`src/rtl/sweep_pkg.sv`:
```
// Shared types and default widths for the sweep/peak-tracking sequencer.
package sweep_pkg;

  localparam int unsigned DW_DEF      = 12;
  localparam int unsigned POS_W_DEF   = 8;
  localparam int unsigned LSB_IGN_DEF = 2;
  // Width of the noise-masked sample used in the peak comparison.
  localparam int unsigned CMP_W       = DW_DEF - LSB_IGN_DEF;

  typedef enum logic [3:0] {
    StIdle,
    StMove,
    StSettle,
    StReq,
    StWait,
    StCmp,
    StReturn,
    StRsettle,
    StFin
  } state_e;

endpackage

```
`src/rtl/sweep_timer.sv`:
```
// Loadable down-counter with zero flag; shared by the settle and ADC-timeout waits.
module sweep_timer #(
  parameter int unsigned W = 10
) (
  input  logic         CLK,
  input  logic         RST_N,
  input  logic         load_i,
  input  logic [W-1:0] load_val_i,
  input  logic         dec_i,
  output logic         zero_o
);

  logic [W-1:0] cnt_q;

  always_ff @(posedge CLK) begin
    if (!RST_N) begin
      cnt_q <= '0;
    end else if (load_i) begin
      cnt_q <= load_val_i;
    end else if (dec_i && (cnt_q != '0)) begin
      cnt_q <= cnt_q - W'(1);
    end
  end

  assign zero_o = (cnt_q == '0);

endmodule

```
`src/rtl/sweep_peak_ctrl.sv`:
```
// Servo sweep sequencer: settles at each position, samples the ADC, tracks the
// masked maximum and its position, then parks the servo at the best position.
module sweep_peak_ctrl
  import sweep_pkg::*;
#(
  parameter int unsigned DW          = DW_DEF,
  parameter int unsigned POS_W       = POS_W_DEF,
  parameter int unsigned POS_MIN     = 0,
  parameter int unsigned POS_MAX     = 180,
  parameter int unsigned POS_STEP    = 10,
  parameter int unsigned SETTLE_CYC  = 1000,
  parameter int unsigned ADC_TIMEOUT = 255,
  parameter int unsigned LSB_IGN     = LSB_IGN_DEF
) (
  input  logic             CLK,
  input  logic             RST_N,
  input  logic             START,
  input  logic [DW-1:0]    ADC_DATA,
  input  logic             ADC_VALID,
  output logic             ADC_REQ,
  output logic [POS_W-1:0] SERVO_POS,
  output logic             GT,
  output logic [DW-1:0]    PV,
  output logic [DW-1:0]    MAX_V,
  output logic [POS_W-1:0] BEST_POS,
  output logic             BUSY,
  output logic             DONE,
  output logic             ERR
);

  localparam int unsigned TMax = (SETTLE_CYC > ADC_TIMEOUT) ? SETTLE_CYC : ADC_TIMEOUT;
  localparam int unsigned TW   = $clog2(TMax + 1);
  localparam int unsigned CmpW = DW - LSB_IGN;

  state_e           state_q;
  logic [POS_W-1:0] servo_q;
  logic [POS_W-1:0] best_q;
  logic [DW-1:0]    max_q;
  logic [DW-1:0]    pv_q;
  logic             adc_req_q;
  logic             gt_q;
  logic             busy_q;
  logic             done_q;
  logic             err_q;

  logic             tmr_load;
  logic [TW-1:0]    tmr_val;
  logic             tmr_dec;
  logic             tmr_zero;

  logic [POS_W:0]   next_pos;
  logic             last_step;
  logic [CmpW-1:0]  adc_m;
  logic [CmpW-1:0]  max_m;
  logic             adc_gt;

  // One extra bit so the step past POS_MAX can never wrap back into range.
  assign next_pos  = {1'b0, servo_q} + (POS_W + 1)'(POS_STEP);
  assign last_step = next_pos > (POS_W + 1)'(POS_MAX);

  assign adc_m  = ADC_DATA[DW-1:LSB_IGN];
  assign max_m  = max_q[DW-1:LSB_IGN];
  assign adc_gt = adc_m > max_m;

  always_comb begin
    tmr_load = 1'b0;
    tmr_val  = '0;
    tmr_dec  = 1'b0;
    case (state_q)
      StMove, StReturn: begin
        tmr_load = 1'b1;
        tmr_val  = TW'(SETTLE_CYC - 1);
      end
      StReq: begin
        tmr_load = 1'b1;
        tmr_val  = TW'(ADC_TIMEOUT - 1);
      end
      StSettle, StRsettle, StWait: tmr_dec = 1'b1;
      default: ;
    endcase
  end

  sweep_timer #(
    .W (TW)
  ) u_timer (
    .CLK        (CLK),
    .RST_N      (RST_N),
    .load_i     (tmr_load),
    .load_val_i (tmr_val),
    .dec_i      (tmr_dec),
    .zero_o     (tmr_zero)
  );

  always_ff @(posedge CLK) begin
    if (!RST_N) begin
      state_q   <= StIdle;
      servo_q   <= POS_W'(POS_MIN);
      best_q    <= POS_W'(POS_MIN);
      max_q     <= '0;
      pv_q      <= '0;
      adc_req_q <= 1'b0;
      gt_q      <= 1'b0;
      busy_q    <= 1'b0;
      done_q    <= 1'b0;
      err_q     <= 1'b0;
    end else begin
      adc_req_q <= 1'b0;
      gt_q      <= 1'b0;
      done_q    <= 1'b0;
      case (state_q)
        StIdle: begin
          if (START) begin
            servo_q <= POS_W'(POS_MIN);
            best_q  <= POS_W'(POS_MIN);
            max_q   <= '0;
            err_q   <= 1'b0;
            busy_q  <= 1'b1;
            state_q <= StMove;
          end
        end
        StMove: state_q <= StSettle;
        StSettle: begin
          if (tmr_zero) begin
            adc_req_q <= 1'b1;
            state_q   <= StReq;
          end
        end
        StReq: state_q <= StWait;
        StWait: begin
          // The compare result is registered here so GT lines up with CMP.
          if (ADC_VALID) begin
            gt_q    <= adc_gt;
            if (adc_gt) pv_q <= ADC_DATA;
            state_q <= StCmp;
          end else if (tmr_zero) begin
            err_q <= 1'b1;
            if (last_step) begin
              state_q <= StReturn;
            end else begin
              servo_q <= next_pos[POS_W-1:0];
              state_q <= StMove;
            end
          end
        end
        StCmp: begin
          if (gt_q) begin
            max_q  <= pv_q;
            best_q <= servo_q;
          end
          if (last_step) begin
            state_q <= StReturn;
          end else begin
            servo_q <= next_pos[POS_W-1:0];
            state_q <= StMove;
          end
        end
        StReturn: begin
          servo_q <= best_q;
          state_q <= StRsettle;
        end
        StRsettle: begin
          if (tmr_zero) begin
            done_q  <= 1'b1;
            busy_q  <= 1'b0;
            state_q <= StFin;
          end
        end
        StFin: state_q <= StIdle;
        default: state_q <= StIdle;
      endcase
    end
  end

  assign ADC_REQ   = adc_req_q;
  assign SERVO_POS = servo_q;
  assign GT        = gt_q;
  assign PV        = pv_q;
  assign MAX_V     = max_q;
  assign BEST_POS  = best_q;
  assign BUSY      = busy_q;
  assign DONE      = done_q;
  assign ERR       = err_q;

endmodule

```
`config.mk`:
```
export PLATFORM = ihp-sg13g2
export DESIGN_NAME = sweep_peak_ctrl
export DESIGN_NICKNAME = d
export VERILOG_FILES = /design/src/rtl/sweep_pkg.sv /design/src/rtl/sweep_timer.sv /design/src/rtl/sweep_peak_ctrl.sv
export SDC_FILE = /design/constraint.sdc
export NUM_CORES = 1
export LEC_CHECK = 0
export BUFFER_PORTS_ARGS = -buffer_cell sg13g2_buf_4
export CORE_MARGIN = 25
export CORE_UTILIZATION = 52
export CTS_CLUSTER_SIZE = 5
export DETAILED_ROUTE_END_ITERATION = 10
export GPL_ROUTABILITY_DRIVEN = 0
export PLACE_DENSITY = 0.81
export SKIP_CTS_REPAIR_TIMING = 1
export SLEW_MARGIN = 5
export SYNTH_ARGS = -nofsm -noshare
export SYNTH_HDL_FRONTEND = slang
export SYNTH_HIERARCHICAL = 1
export SYNTH_SLANG_ARGS = --single-unit
```
`constraint.sdc`:
```
create_clock -name CLK -period 1.7 [get_ports CLK]
set_clock_uncertainty 0.2 [all_clocks]
set_input_delay 0.17 -clock CLK [delete_from_list [all_inputs] [get_ports CLK]]
set_output_delay 0.17 -clock CLK [all_outputs]
set_load 0.05 [all_outputs]
```
Word level (Yosys, flattened, before mapping):

Index checks and enable logic that the tools add are counted.

* memories: 0
* input port bits: 16
* ROM bits: 0
* latch bits: 0
* register bits after elaboration: 59
* word-level logic and storage cells: 80
* output and inout port bits: 45
* RAM bits: 0

* multiply operators: 0
* eq/ne operators: 14
* divide/modulo/power cells: 0
* bitwise gates (word level): 0
* order comparisons: 2
* reduce and logical (&&, ||, !) cells: 21
* shift-type cells: 0
* multiplexer cells: 30
* add/sub/neg operators: 2

Operator list (count)
* $mux W8: 5
* $pmux W4 S8: 1
* $pmux W8 S4: 1
* $mux W12: 2
* $pmux W12 S2: 1
* $mux W10: 2
* $mux W4: 5
* $pmux W10 S2: 1
* $eq A4 B3 Y1 const B: 4
* $pmux W8 S2: 1
* $ne A2 B2 Y1 const B: 6
* $reduce_and A3 Y1: 4
* $reduce_and A4 Y1: 3
* $gt A10 B10 Y1: 1
* $logic_not A10 Y1: 1
* $reduce_bool A10 Y1: 1
* $sub A10 B1 Y10 const B: 1
* $add A8 B4 Y9 const B: 1
* $gt A9 B8 Y1 const B: 1
* $eq A4 B2 Y1 const B: 2
* $mux W1: 8
* $reduce_bool A2 Y1: 4
* $reduce_or A3 Y1: 2
* $eq A4 B1 Y1 const B: 1
* other kinds (8): 10

Logic depth before layout (Yosys ltp):

Gate-level depths: netlist (run 1).

* depth in word-level cells: 6
* mapped depth: 10

Modules after synthesis:

The synthesis (run 1) kept the hierarchy.

By module, submodules not included
* sweep_peak_ctrl: seq. area each 2400.5 um2, instances 1, cells each 348, area an instance 5315.9 um2
* sweep_timer: seq. area each 489.9 um2, instances 1, cells each 79, area an instance 1143.0 um2

Worst setup path before layout (run 1):

Ideal clock, no wire load.

* path kind: register to register
* from: reg max_q[11] (netlist: MAX_V[11])
* to: reg pv_q[11] (netlist: PV[11])
* setup slack: -0.035 ns
* required time: 1.378 ns
* arrival time: 1.413 ns
* library setup time: 0.122 ns
* stages on the path, launching flop included: 9
* period minus slack after synthesis: 1.735 ns
* cells stage by stage: dfrbpq_1 > xnor2_1 > nand4_1 > nor4_2 > a221oi_1 > a221oi_1 > buf_4 > buf_16 > mux2_1

* word-level cells in the longest chain between the ends: 2

RTL lines
* from (decl): line sweep_peak_ctrl.sv:38 `logic [DW-1:0] max_q;`
* from (signal assigned): line sweep_peak_ctrl.sv:147 `max_q <= pv_q;`
* $gt A10 B10 Y1: line sweep_peak_ctrl.sv:63 `assign adc_gt = adc_m > max_m;`
* $reduce_and A3 Y1 (no source line)
* to (signal assigned): line sweep_peak_ctrl.sv:100 `pv_q <= '0;`
* to (signal assigned): line sweep_peak_ctrl.sv:133 `if (adc_gt) pv_q <= ADC_DATA;`
* to (decl): line sweep_peak_ctrl.sv:39 `logic [DW-1:0] pv_q;`

Every way passes these cells.
A chain may end at the register's enable or synchronous reset.

Worst setup path in the final report (run 1):

* from: reg max_q[7] (netlist: MAX_V[7])
* to: reg pv_q[7] (netlist: PV[7])

Same word-level chain as after synthesis.

==> results of run 1 <==
## metrics by stage
stage | cells | util
6_report | 637 | 0.7309
5_1_grt | 637 | 0.7309
4_1_cts | 610 | 0.6952
3_5_place_dp | 580 | 0.6559
3_3_place_gp | 580 | 0.6559
2_1_floorplan | 484 | -
## path summary, 6_finish.rpt
check / end / slack [ns]
hold / removal: ERR$_SDFFE_PN0P_ / 0.10
setup reg to reg: PV[7]$_SDFFE_PN0P_ / -0.14
setup / recovery: PV[7]$_SDFFE_PN0P_ / -0.14
hold reg to reg: ERR$_SDFFE_PN0P_ / 0.10
## cells by family (layout without fill, tap and decap cells)
group | after synthesis | count (layout) | share of synthesized area
AOI/OAI and AO/OA | 103 | 103 | 0.1603
xor gates and xnor gates | 8 | 8 | 0.01798
and+or+nand+nor | 191 | 191 | 0.2730
buffers and inverters | 51 | 204 | 0.06152
other | 2 | 59 | 0.002247
DFF | 59 | 59 | 0.4475
muxes | 13 | 13 | 0.03736
## cell usage after synthesis
cell / instances
sg13g2_dfrbpq_1: 59
sg13g2_a21oi_1: 47
sg13g2_nand2_1: 34
sg13g2_and2_1: 29
sg13g2_nand3_1: 28
sg13g2_o21ai_1: 28
sg13g2_inv_1: 25
sg13g2_nor2_1: 23
sg13g2_nor3_1: 19
sg13g2_buf_1: 17
sg13g2_nand2b_1: 12
sg13g2_a22oi_1: 10
sg13g2_mux2_1: 10
sg13g2_nor4_1: 10
sg13g2_a21o_1: 8
sg13g2_a221oi_1: 8
sg13g2_nor2b_1: 7
sg13g2_buf_2: 6
sg13g2_nand4_1: 5
sg13g2_or3_1: 5
sg13g2_xnor2_1: 5
sg13g2_nand3b_1: 4
sg13g2_and3_1: 3
sg13g2_mux2_2: 3
sg13g2_nor4_2: 3
sg13g2_xor2_1: 3
sg13g2_or2_1: 2
sg13g2_or4_1: 2
sg13g2_tiehi: 2
sg13g2_a21o_2: 1
sg13g2_a21oi_2: 1
sg13g2_buf_16: 1
sg13g2_buf_4: 1
sg13g2_buf_8: 1
sg13g2_nand2_2: 1
sg13g2_nand2b_2: 1
sg13g2_nor2_2: 1
sg13g2_nor2b_2: 1
sg13g2_or2_2: 1
## critical path, stage by stage (launching register included)
cell	delay, ns
sg13g2_dfrbpq_2	0.19
sg13g2_xor2_1	0.10
sg13g2_or4_1	0.23
sg13g2_nor4_2	0.20
sg13g2_a221oi_1	0.18
sg13g2_a221oi_1	0.24
sg13g2_buf_2	0.19
sg13g2_mux2_2	0.20
## power groups by stage
stage | Sequential, mW | Combinational [mW] | Clock [mW]
4_1_cts | 2.19 | 1.36 | 1.23
6_report | 2.20 | 1.49 | 1.20
5_1_grt | 2.21 | 1.62 | 1.30
3_5_place_dp | 2.21 | 1.35 | 0
2_1_floorplan | 2.30 | 0.815 | 0
3_3_place_gp | 2.21 | 1.31 | 0
## final cells by class
cell class	count	area share
Timing Repair Buffer	149	0.1910
Clock inverter	5	0.003064
Sequential cell	59	0.3272
Inverter	25	0.01532
Multi-Input combinational cell	315	0.3646
Clock buffer	25	0.05065
Tie cell	59	0.04820
## state kept, by name (all words and copies together) (netlist names), 4 cells and up
signal and cells:
SERVO_POS 8, u_timer/cnt_q 10, BEST_POS 8, PV 12, state_q 4, MAX_V 12
## metal layers
metal	vias up	global-route usage
Metal2	1713	0.2100
Metal4	4	0
Metal5	-	0
Metal1	1894	-
Metal3	172	0.1180
==> reports/summary.log, run 1 <==
[placement] count of input and output buffers 60
[hold_path] HP Class reg -> reg
[power] Pwr Density 550.5 mW/mm^2
[timing] Max Slew Vio Count 0
[floorplan] Cell Rows 29
[power] Internal Pwr Total 3.472 mW
[clocking] number of buffers created by CTS 17
[critical_path] worst setup path class reg -> reg
[critical_path] Arr. time, crit path 1.86 ns
[routing] detailed-routing wirelength on Metal2 8443 um
[timing] number of max-fanout violations in the final report 1
[routing] Top Layer Used Metal5
[hold_path] Hold Startpoint ERR$_SDFFE_PN0P_
[timing] Fmax achieved 0.5424 GHz
[routing] total via count in the routed design 3783
[critical_path] capturing element type of the critical path register
[cells_and_area] fraction of final layout cells sized beyond drive strength 1 0.1900
[clocking] Skew-Pair Late Insertion Delay 0.33 ns
[timing] aggregate negative setup slack -1.527 ns
[critical_path] startpoint of the most critical register-to-register path MAX_V[7]$_SDFFE_PN0P_
[power] clock group share of total power 0.246
[power] Worst IR Drop VDD 0.005690 V
[outcome] violated checks max-fanout violations, negative setup slack
[routing] Metal4 Routed Length 762 um
[timing] Final Hold Vio Count 0
[outcome] outcome complete, but fails checks
[placement] Setup WS pre-CTS -0.08396 ns
[timing] portion of the clock cycle consumed by the worst path in the final layout 1.084
[floorplan] die boundary height 161.5 um
[routing] WL final 15520 um
[logic_synthesis] leading cell types by total area after synthesis sg13g2_dfrbpq_1 45%, sg13g2_a21oi_1 6.6%, sg13g2_and2_1 4.1%
[cells_and_area] final-stage net count 642
[logic_synthesis] Mapped Cells 427
[critical_path] source of the critical timing path MAX_V[7]$_SDFFE_PN0P_
[floorplan] Tapcells 0
[hold_path] hold depth 2
[routing] wire length per cell 24.36 um
[timing] final worst-path setup slack -0.1435 ns
[global_route] maximum number of pins on one net before global-route repair 17
[floorplan] Die Width 161.5 um
[routing] antenna-violating nets left 0
[cells_and_area] highest-count cells in the layout ignoring fill and taps 72 x sg13g2_buf_1, 63 x sg13g2_buf_4, 59 x sg13g2_tiehi, 50 x sg13g2_dfrbpq_1, 44 x sg13g2_a21oi_1
[routing] Post-route DRC 0
[cells_and_area] area of the multi-input gates 0.003239 sq mm
[power] total power after layout 4.891 mW
[clocking] TritonCTS clock tree done
[timing] hold slack 0.1032 ns
[critical_path] launching element type of the critical path register
[cells_and_area] filler cell count 553
[routing] detailed-router iteration count before antenna repair 4
[logic_synthesis] number of distinct library cells after synthesis 39
[timing] shortest period the worst path allows 1.843 ns
[cells_and_area] growth of design area from synthesis to finish 37.53%
[logic_synthesis] part of the Yosys area used for sequential elements 0.4475
[clocking] Clock Path Buffers 2
[routing] average via count per standard cell 5.939
[cells_and_area] sequential cell area 0.002907 sq mm
[logic_synthesis] Post-Syn Area per Cell 15.13 sq um
[logic_synthesis] total standard cell area after synthesis 0.006459 sq mm
[logic_synthesis] total of flip-flops plus latches after synthesis 59
[timing] headroom to the max-slew limit 0.8763
[placement] detailed-placement wirelength estimate 11590 um
[timing] slew at the pin closest to its max-slew limit 0.3102 ns
[critical_path] maximum fanout along the worst path 6
[power] Lkg Pwr 266.6 nW
[global_route] GR Overflow Total 0
[power] Psw 1.418 mW
[logic_synthesis] biggest area consumer among synthesized cells sg13g2_dfrbpq_1
[cells_and_area] most common library cell in the layout ignoring fill and taps sg13g2_buf_1
[clocking] master cell of the clock root buffer sg13g2_buf_4
[critical_path] number of cells traversed by the worst register-to-register path 7
[placement] area post-placement 0.007972 sq mm
[clocking] clock transition at the register clock pins on the worst setup and hold paths after CTS 0.03 ns
[cells_and_area] number of antenna repair diodes 0
[global_route] first-pass GRT wire length 23460 um
[cells_and_area] summed area of non-filler cells in the final layout 0.008883 sq mm
[clocking] total clock sinks 59
[global_route] initial antenna violation count 0
[global_route] global router's overall resource usage 0.07934
[power] part of the total power dissipated in combinational logic 0.304
[floorplan] area of the die 0.02607 sq mm
[logic_synthesis] warnings from Yosys 4
[timing] unrepaired setup endpoints after global routing yes
[floorplan] initial core utilization 0.5314
[floorplan] core region area 0.01215 sq mm
[routing] iteration-0 DRC count of the detailed router 357
[global_route] number of global-route vias before repair 3594
[floorplan] I/O Pins 61
[clocking] # H-tree levels 4
[timing] number of setup violations in the final report 14
[routing] routed length on Metal3 6273 um
[critical_path] required time reported for the critical path endpoint 1.71 ns
[run] MaxCap Viol Count 0
[power] share of total power in sequential cells 0.450
[power] switching fraction of total power 0.2899
[logic_synthesis] Yosys top cell area share 0.4475
Power figures use the tool's default switching activity.
==> inputs of run 2 (changes only) <==
CORE_ASPECT_RATIO = 0.5   (was not set)
==> run 2 against run 1 <==
  * The run ends with negative hold slack, max-fanout violations, negative setup slack unresolved
  * Fmax grew 5.9%
  * Non-clock buffer count up 1
  * Die area rose by 2.6%
  * Critical path type unchanged
==> reports/summary.log, run 2 (synthesized netlist as in run 1, its figures left out) <==
[floorplan] area of the die 0.02674 sq mm [+2.6%]
[placement] number of placed instances with taps included 586 [+1.0%]
[critical_path] capturing element type of the critical path register
[global_route] number of global-route vias before repair 3544 [-1.4%]
[global_route] initial antenna violation count 0 [unchanged]
[power] Psw 1.555 mW [+9.6%]
[timing] shortest period the worst path allows 1.741 ns [-0.1025 ns]
[cells_and_area] most common library cell in the layout ignoring fill and taps sg13g2_buf_1
[power] share of total power in sequential cells 0.386 [-0.064]
[floorplan] I/O Pins 61 [unchanged]
[cells_and_area] final-stage net count 643 [+0.16%]
[placement] count of input and output buffers 60 [unchanged]
[cells_and_area] fraction of final layout cells sized beyond drive strength 1 0.1906 [+0.0006721]
[cells_and_area] number of cells in the finished layout apart from fillers 640 [+0.47%]
[critical_path] number of cells traversed by the worst register-to-register path 8 [+1]
[timing] Fmax achieved 0.5744 GHz [+5.9%]
[cells_and_area] highest-count cells in the layout ignoring fill and taps 76 x sg13g2_buf_1, 61 x sg13g2_buf_4, 59 x sg13g2_tiehi, 50 x sg13g2_dfrbpq_1, 41 x sg13g2_a21oi_1
[cells_and_area] summed area of non-filler cells in the final layout 0.009230 sq mm [+3.9%]
[timing] final worst-path setup slack -0.04099 ns [+0.1025 ns]
[timing] number of max-fanout violations in the final report 1 [unchanged]
[clocking] Skew-Pair Late Insertion Delay 0.29 ns [-0.04 ns]
[clocking] total clock sinks 59 [unchanged]
[clocking] number of buffers created by CTS 17 [unchanged]
[critical_path] maximum fanout along the worst path 5 [-1]
[placement] area post-placement 0.008007 sq mm [+0.43%]
[critical_path] launching element type of the critical path register
[global_route] global router's overall resource usage 0.07612 [-0.003217]
[critical_path] worst flop-to-flop path endpoint PV[6]$_SDFFE_PN0P_
[timing] aggregate negative setup slack -0.3151 ns [+1.212 ns]
[power] clock group share of total power 0.356 [+0.110]
[routing] WL final 15750 um [+1.5%]
[timing] unrepaired setup endpoints after global routing yes
[critical_path] worst setup path class reg -> reg
[hold_path] Hold Path End state_q[1]$_SDFFE_PN0P_
[routing] total via count in the routed design 3838 [+1.5%]
[outcome] outcome complete, but fails checks
[clocking] Clock Path Buffers 2 [unchanged]
[routing] routed length on Metal3 6404 um [+2.1%]
[global_route] GR Overflow Total 0 [unchanged]
[placement] detailed-placement wirelength estimate 11100 um [-4.3%]
[power] switching fraction of total power 0.2710 [-0.01888]
[clocking] clock transition at the register clock pins on the worst setup and hold paths after CTS 0.03 ns [about the same]
[power] Internal Pwr Total 4.181 mW [+20%]
[timing] number of setup violations in the final report 12 [-2]
[critical_path] required time reported for the critical path endpoint 1.67 ns [-0.04 ns]
[timing] hold slack -0.008119 ns [-0.1114 ns]
[floorplan] Die Width 207.6 um [+29%]
[clocking] TritonCTS clock tree done
[power] Pwr Density 621.5 mW/mm^2 [+13%]
[critical_path] startpoint of the most critical register-to-register path MAX_V[4]$_SDFFE_PN0P_
[clocking] master cell of the clock root buffer sg13g2_buf_8
[routing] average via count per standard cell 5.997 [+0.98%]
[timing] portion of the clock cycle consumed by the worst path in the final layout 1.024 [-0.06029]
[cells_and_area] number of antenna repair diodes 0 [unchanged]
[cells_and_area] growth of design area from synthesis to finish 42.89%
[timing] slew at the pin closest to its max-slew limit 0.2846 ns [-0.02554 ns]
[power] Worst IR Drop VDD 0.007123 V [+25%]
[routing] antenna-violating nets left 0 [unchanged]
[floorplan] core region area 0.01187 sq mm [-2.4%]
[critical_path] Arr. time, crit path 1.71 ns [-0.15 ns]
[global_route] maximum number of pins on one net before global-route repair 17 [unchanged]
[timing] Max Slew Vio Count 0 [unchanged]
[power] Lkg Pwr 239.5 nW [-10%]
[timing] headroom to the max-slew limit 0.8865 [+0.01019]
[clocking] # H-tree levels 4 [unchanged]
[floorplan] die boundary height 128.8 um [-20%]
[routing] Post-route DRC 0 [unchanged]
[routing] iteration-0 DRC count of the detailed router 352 [-1.4%]
[timing] Final Hold Vio Count 1 [+1]
[outcome] violated checks negative hold slack, max-fanout violations, negative setup slack
[cells_and_area] final core occ 0.7778 [+0.04697]
[global_route] first-pass GRT wire length 23200 um [-1.1%]
[hold_path] hold depth 4 [+2]
[floorplan] Tapcells 0 [unchanged]
[routing] detailed-router iteration count before antenna repair 4 [unchanged]
[routing] Metal4 Routed Length 920 um [+21%]
[hold_path] Hold Startpoint ADC_VALID
[routing] Top Layer Used Metal5
[hold_path] HP Class in -> reg
[power] total power after layout 5.736 mW [+17%]
[cells_and_area] filler cell count 498 [-9.9%]
[run] MaxCap Viol Count 0 [unchanged]
[power] part of the total power dissipated in combinational logic 0.257 [-0.047]
[routing] wire length per cell 24.60 um [+0.99%]
[critical_path] reg-to-reg setup timing slack -0.04 ns [+0.10 ns]
[floorplan] Cell Rows 20 [-31%]
[floorplan] initial core utilization 0.5443 [+0.01292]
[routing] detailed-routing wirelength on Metal2 8414 um [-0.34%]
[run 2: cell types whose count changed in the layout (fill, tap and decap cells not counted), moves of 2 or more]
cell / before / now
sg13g2_buf_4: 63 / 61
sg13g2_buf_8: 17 / 2
sg13g2_buf_2: 7 / 9
sg13g2_dlygate4sd3_1: 15 / 13
sg13g2_a21oi_2: 4 / 7
sg13g2_nor4_2: 7 / 5
sg13g2_buf_16: 0 / 16
sg13g2_a21oi_1: 44 / 41
sg13g2_buf_1: 72 / 76
sg13g2_nor4_1: 6 / 8
[run 2: how the worst max path moves through the flow]
stage / startpoint / end / slack (ns) / cells past startpoint
floorplan: MAX_V[5]$_SDFFE_PN0P_ / PV[11]$_SDFFE_PN0P_ / 0.0004 / 8
global placement: ADC_DATA[11] / PV[6]$_SDFFE_PN0P_ / 0.02 / 8
detailed placement: ADC_DATA[8] / PV[6]$_SDFFE_PN0P_ / -0.01 / 8
CTS: u_timer/cnt_q[3]$_SDFFE_PN0P_ / SERVO_POS[7]$_SDFFE_PN0P_ / -0.03 / 9
global route: MAX_V[4]$_SDFFE_PN0P_ / PV[5]$_SDFFE_PN0P_ / -0.11 / 8
finish: MAX_V[4]$_SDFFE_PN0P_ / PV[6]$_SDFFE_PN0P_ / -0.04 / 8
[run 2: per-stage QoR]
step / worst slack (ns) / hold WS [ns]
finish: -0.04099 / -0.008119
global route: -0.1063 / -0.0006611
CTS: -0.02622 / -0.1011
detailed placement: -0.01332 / 0.09124
global placement: 0.02231 / 0.08684
floorplan: 0.0004383 / 0.1266
[run 2: layout make-up]
cell class / count / area [sq um] / share of cell area
Multi-Input combinational cell: 315 / 3228 / 0.3497
Sequential cell: 59 / 2907 / 0.3149
Timing Repair Buffer: 150 / 1682 / 0.1822
Clock buffer: 27 / 821.9 / 0.08905
Tie cell: 59 / 428.2 / 0.04639
Inverter: 25 / 136.1 / 0.01474
Clock inverter: 5 / 27.22 / 0.002949
[run 2: power groups by stage]
stage          Clock [mW]  Combinational [mW]  Sequential [mW]
2_1_floorplan           0               0.815             2.30
3_3_place_gp            0                1.30             2.23
3_5_place_dp            0                1.33             2.23
4_1_cts              2.06                1.36             2.21
5_1_grt              2.13                1.64             2.23
6_report             2.04                1.48             2.22
[run 2: critical path: stages (launching register included)]
cell             delay (ns)
sg13g2_dfrbpq_2        0.18
sg13g2_nand2b_1        0.10
sg13g2_buf_1           0.08
sg13g2_nor3_1          0.17
sg13g2_nor4_1          0.09
sg13g2_or4_1           0.23
sg13g2_a221oi_1        0.19
sg13g2_buf_2           0.17
sg13g2_mux2_2          0.19
[run 2: routing by layer]
metal / track usage / up-vias
Metal1: - / 1902
Metal2: 0.2001 / 1749
Metal3: 0.1147 / 185
Metal4: 0.0003426 / 2
Metal5: 0 / -
==> inputs of run 3 (changes only) <==
HOLD_SLACK_MARGIN = 0.05   (was not set)
==> run 3 against run 2 <==
  * Non-clock buffer count is 2 higher
  * The flow finishes with violations (max-fanout violations, negative setup slack)
  * Fmax up 0.13%
  * Sequential power about the same
  * First-iteration DRC count rose by 4.5%
==> reports/summary.log, run 3 (synthesized netlist as in run 1, its figures left out) <==
[global_route] global router's overall resource usage 0.07612 [unchanged]
[floorplan] Die Width 207.6 um [unchanged]
[power] Lkg Pwr 238.7 nW [-0.33%]
[critical_path] number of cells traversed by the worst register-to-register path 8 [unchanged]
[critical_path] source of the critical timing path MAX_V[4]$_SDFFE_PN0P_
[cells_and_area] fraction of final layout cells sized beyond drive strength 1 0.1900 [-0.0005938]
[routing] antenna-violating nets left 0 [unchanged]
[timing] unrepaired setup endpoints after global routing yes
[routing] wire length per cell 24.48 um [-0.50%]
[floorplan] I/O Pins 61 [unchanged]
[outcome] violated checks max-fanout violations, negative setup slack
[clocking] total clock sinks 59 [unchanged]
[critical_path] launching element type of the critical path register
[placement] detailed-placement wirelength estimate 11100 um [unchanged]
[floorplan] area of the die 0.02674 sq mm [unchanged]
[power] total power after layout 5.740 mW [about the same]
[critical_path] required time reported for the critical path endpoint 1.67 ns [about the same]
[global_route] initial antenna violation count 0 [unchanged]
[timing] hold slack 0.1057 ns [+0.1138 ns]
[timing] shortest period the worst path allows 1.739 ns [-0.002293 ns]
[cells_and_area] summed area of non-filler cells in the final layout 0.009263 sq mm [+0.35%]
[global_route] first-pass GRT wire length 23200 um [unchanged]
[clocking] TritonCTS clock tree done
[critical_path] capturing element type of the critical path register
[floorplan] initial core utilization 0.5443 [unchanged]
[critical_path] Arr. time, crit path 1.71 ns [about the same]
[timing] Max Slew Vio Count 0 [unchanged]
[global_route] GR Overflow Total 0 [unchanged]
[placement] Setup WS pre-CTS -0.01332 ns [unchanged]
[clocking] Skew-Pair Late Insertion Delay 0.29 ns [about the same]
[critical_path] last element of the critical path PV[6]$_SDFFE_PN0P_
[timing] headroom to the max-slew limit 0.8800 [-0.006448]
[routing] WL final 15720 um [-0.19%]
[placement] area post-placement 0.008007 sq mm [unchanged]
[floorplan] Cell Rows 20 [unchanged]
[cells_and_area] number of antenna repair diodes 0 [unchanged]
[clocking] master cell of the clock root buffer sg13g2_buf_8
[timing] Fmax achieved 0.5751 GHz [+0.13%]
[clocking] clock transition at the register clock pins on the worst setup and hold paths after CTS 0.03 ns [about the same]
[cells_and_area] final core occ 0.7806 [+0.002752]
[timing] slew at the pin closest to its max-slew limit 0.3008 ns [+0.01617 ns]
[hold_path] HP Class reg -> reg
[floorplan] Tapcells 0 [unchanged]
[cells_and_area] most common library cell in the layout ignoring fill and taps sg13g2_buf_1
[clocking] # H-tree levels 4 [unchanged]
[routing] detailed-router iteration count before antenna repair 4 [unchanged]
[cells_and_area] highest-count cells in the layout ignoring fill and taps 76 x sg13g2_buf_1, 61 x sg13g2_buf_4, 59 x sg13g2_tiehi, 50 x sg13g2_dfrbpq_1, 41 x sg13g2_a21oi_1
[power] Pwr Density 619.7 mW/mm^2 [-0.29%]
[critical_path] reg-to-reg setup timing slack -0.04 ns [about the same]
[cells_and_area] sequential cell area 0.002907 sq mm [unchanged]
[cells_and_area] number of cells in the finished layout apart from fillers 642 [+0.31%]
[timing] aggregate negative setup slack -0.2977 ns [+0.01739 ns]
[floorplan] core region area 0.01187 sq mm [unchanged]
[cells_and_area] filler cell count 495 [-0.60%]
[outcome] outcome complete, but fails checks
[timing] Final Hold Vio Count 0 [-1]
[critical_path] worst flop-to-flop path endpoint PV[6]$_SDFFE_PN0P_
[routing] iteration-0 DRC count of the detailed router 368 [+4.5%]
[power] Worst IR Drop VDD 0.007122 V [about the same]
[placement] count of input and output buffers 60 [unchanged]
[clocking] Clock Path Buffers 2 [unchanged]
[timing] number of max-fanout violations in the final report 1 [unchanged]
[run] MaxCap Viol Count 0 [unchanged]
[cells_and_area] final-stage net count 645 [+0.31%]
[timing] number of setup violations in the final report 12 [unchanged]
[routing] Post-route DRC 0 [unchanged]
[timing] final worst-path setup slack -0.03870 ns [+0.002293 ns]
[timing] portion of the clock cycle consumed by the worst path in the final layout 1.023 [-0.001349]
[critical_path] worst setup path class reg -> reg
[global_route] number of global-route vias before repair 3544 [unchanged]
[clocking] number of buffers created by CTS 17 [unchanged]
[cells_and_area] area of the multi-input gates 0.003228 sq mm [unchanged]
[critical_path] startpoint of the most critical register-to-register path MAX_V[4]$_SDFFE_PN0P_
[placement] number of placed instances with taps included 586 [unchanged]
[floorplan] die boundary height 128.8 um [unchanged]
[global_route] maximum number of pins on one net before global-route repair 17 [unchanged]
[cells_and_area] growth of design area from synthesis to finish 43.40%
[critical_path] maximum fanout along the worst path 5 [unchanged]
[routing] average via count per standard cell 6.028 [+0.52%]
[routing] total via count in the routed design 3870 [+0.83%]
[run 3: changes by cell type in the layout (fill, tap and decap cells not counted), sizes merged]
cell and delta:
dlygate4sd3 +2
[run 3: how the worst min path moves through the flow]
stage / cells past startpoint / slack [ns] / start / endpoint
final: 2 / 0.11 / MAX_V[1]$_SDFFE_PN0P_ / MAX_V[1]$_SDFFE_PN0P_
after global routing: 2 / 0.12 / MAX_V[1]$_SDFFE_PN0P_ / MAX_V[1]$_SDFFE_PN0P_
after CTS: 3 / -0.10 / RST_N / SERVO_POS[6]$_SDFFE_PN0P_
after detailed placement: 2 / 0.09 / MAX_V[1]$_SDFFE_PN0P_ / MAX_V[1]$_SDFFE_PN0P_
after global placement: 2 / 0.09 / ERR$_SDFFE_PN0P_ / ERR$_SDFFE_PN0P_
after floorplan: 2 / 0.13 / u_timer/cnt_q[9]$_SDFFE_PN0P_ / u_timer/cnt_q[9]$_SDFFE_PN0P_
[run 3: power breakdown]
| part | total (mW) | internal [mW] | switching, mW |
|---|---|---|---|
| logic | 1.48 | 0.591 | 0.890 |
| clock network | 2.04 | 1.48 | 0.563 |
| registers | 2.22 | 2.11 | 0.103 |
[run 3: critical path: stages, from the launching register on]
cell and delay (ns):
sg13g2_dfrbpq_2 0.18, sg13g2_nand2b_1 0.10, sg13g2_buf_1 0.08, sg13g2_nor3_1 0.17, sg13g2_nor4_1 0.09, sg13g2_or4_1 0.23, sg13g2_a221oi_1 0.19, sg13g2_buf_2 0.17
sg13g2_mux2_2 0.19
[run 3: cell type report]
type	instances	area share
multi-input combinational	315	0.3485
sequential	59	0.3138
timing repair buffer	152	0.1851
clock buffer	27	0.08874
tie	59	0.04623
inverter	25	0.01469
clock inverter	5	0.002938
[run 3: layer usage]
metal,routed length [um],GRT usage
Metal5,0,0
Metal4,985,0.0003426
Metal3,6387,0.1147
Metal2,8344,0.2001
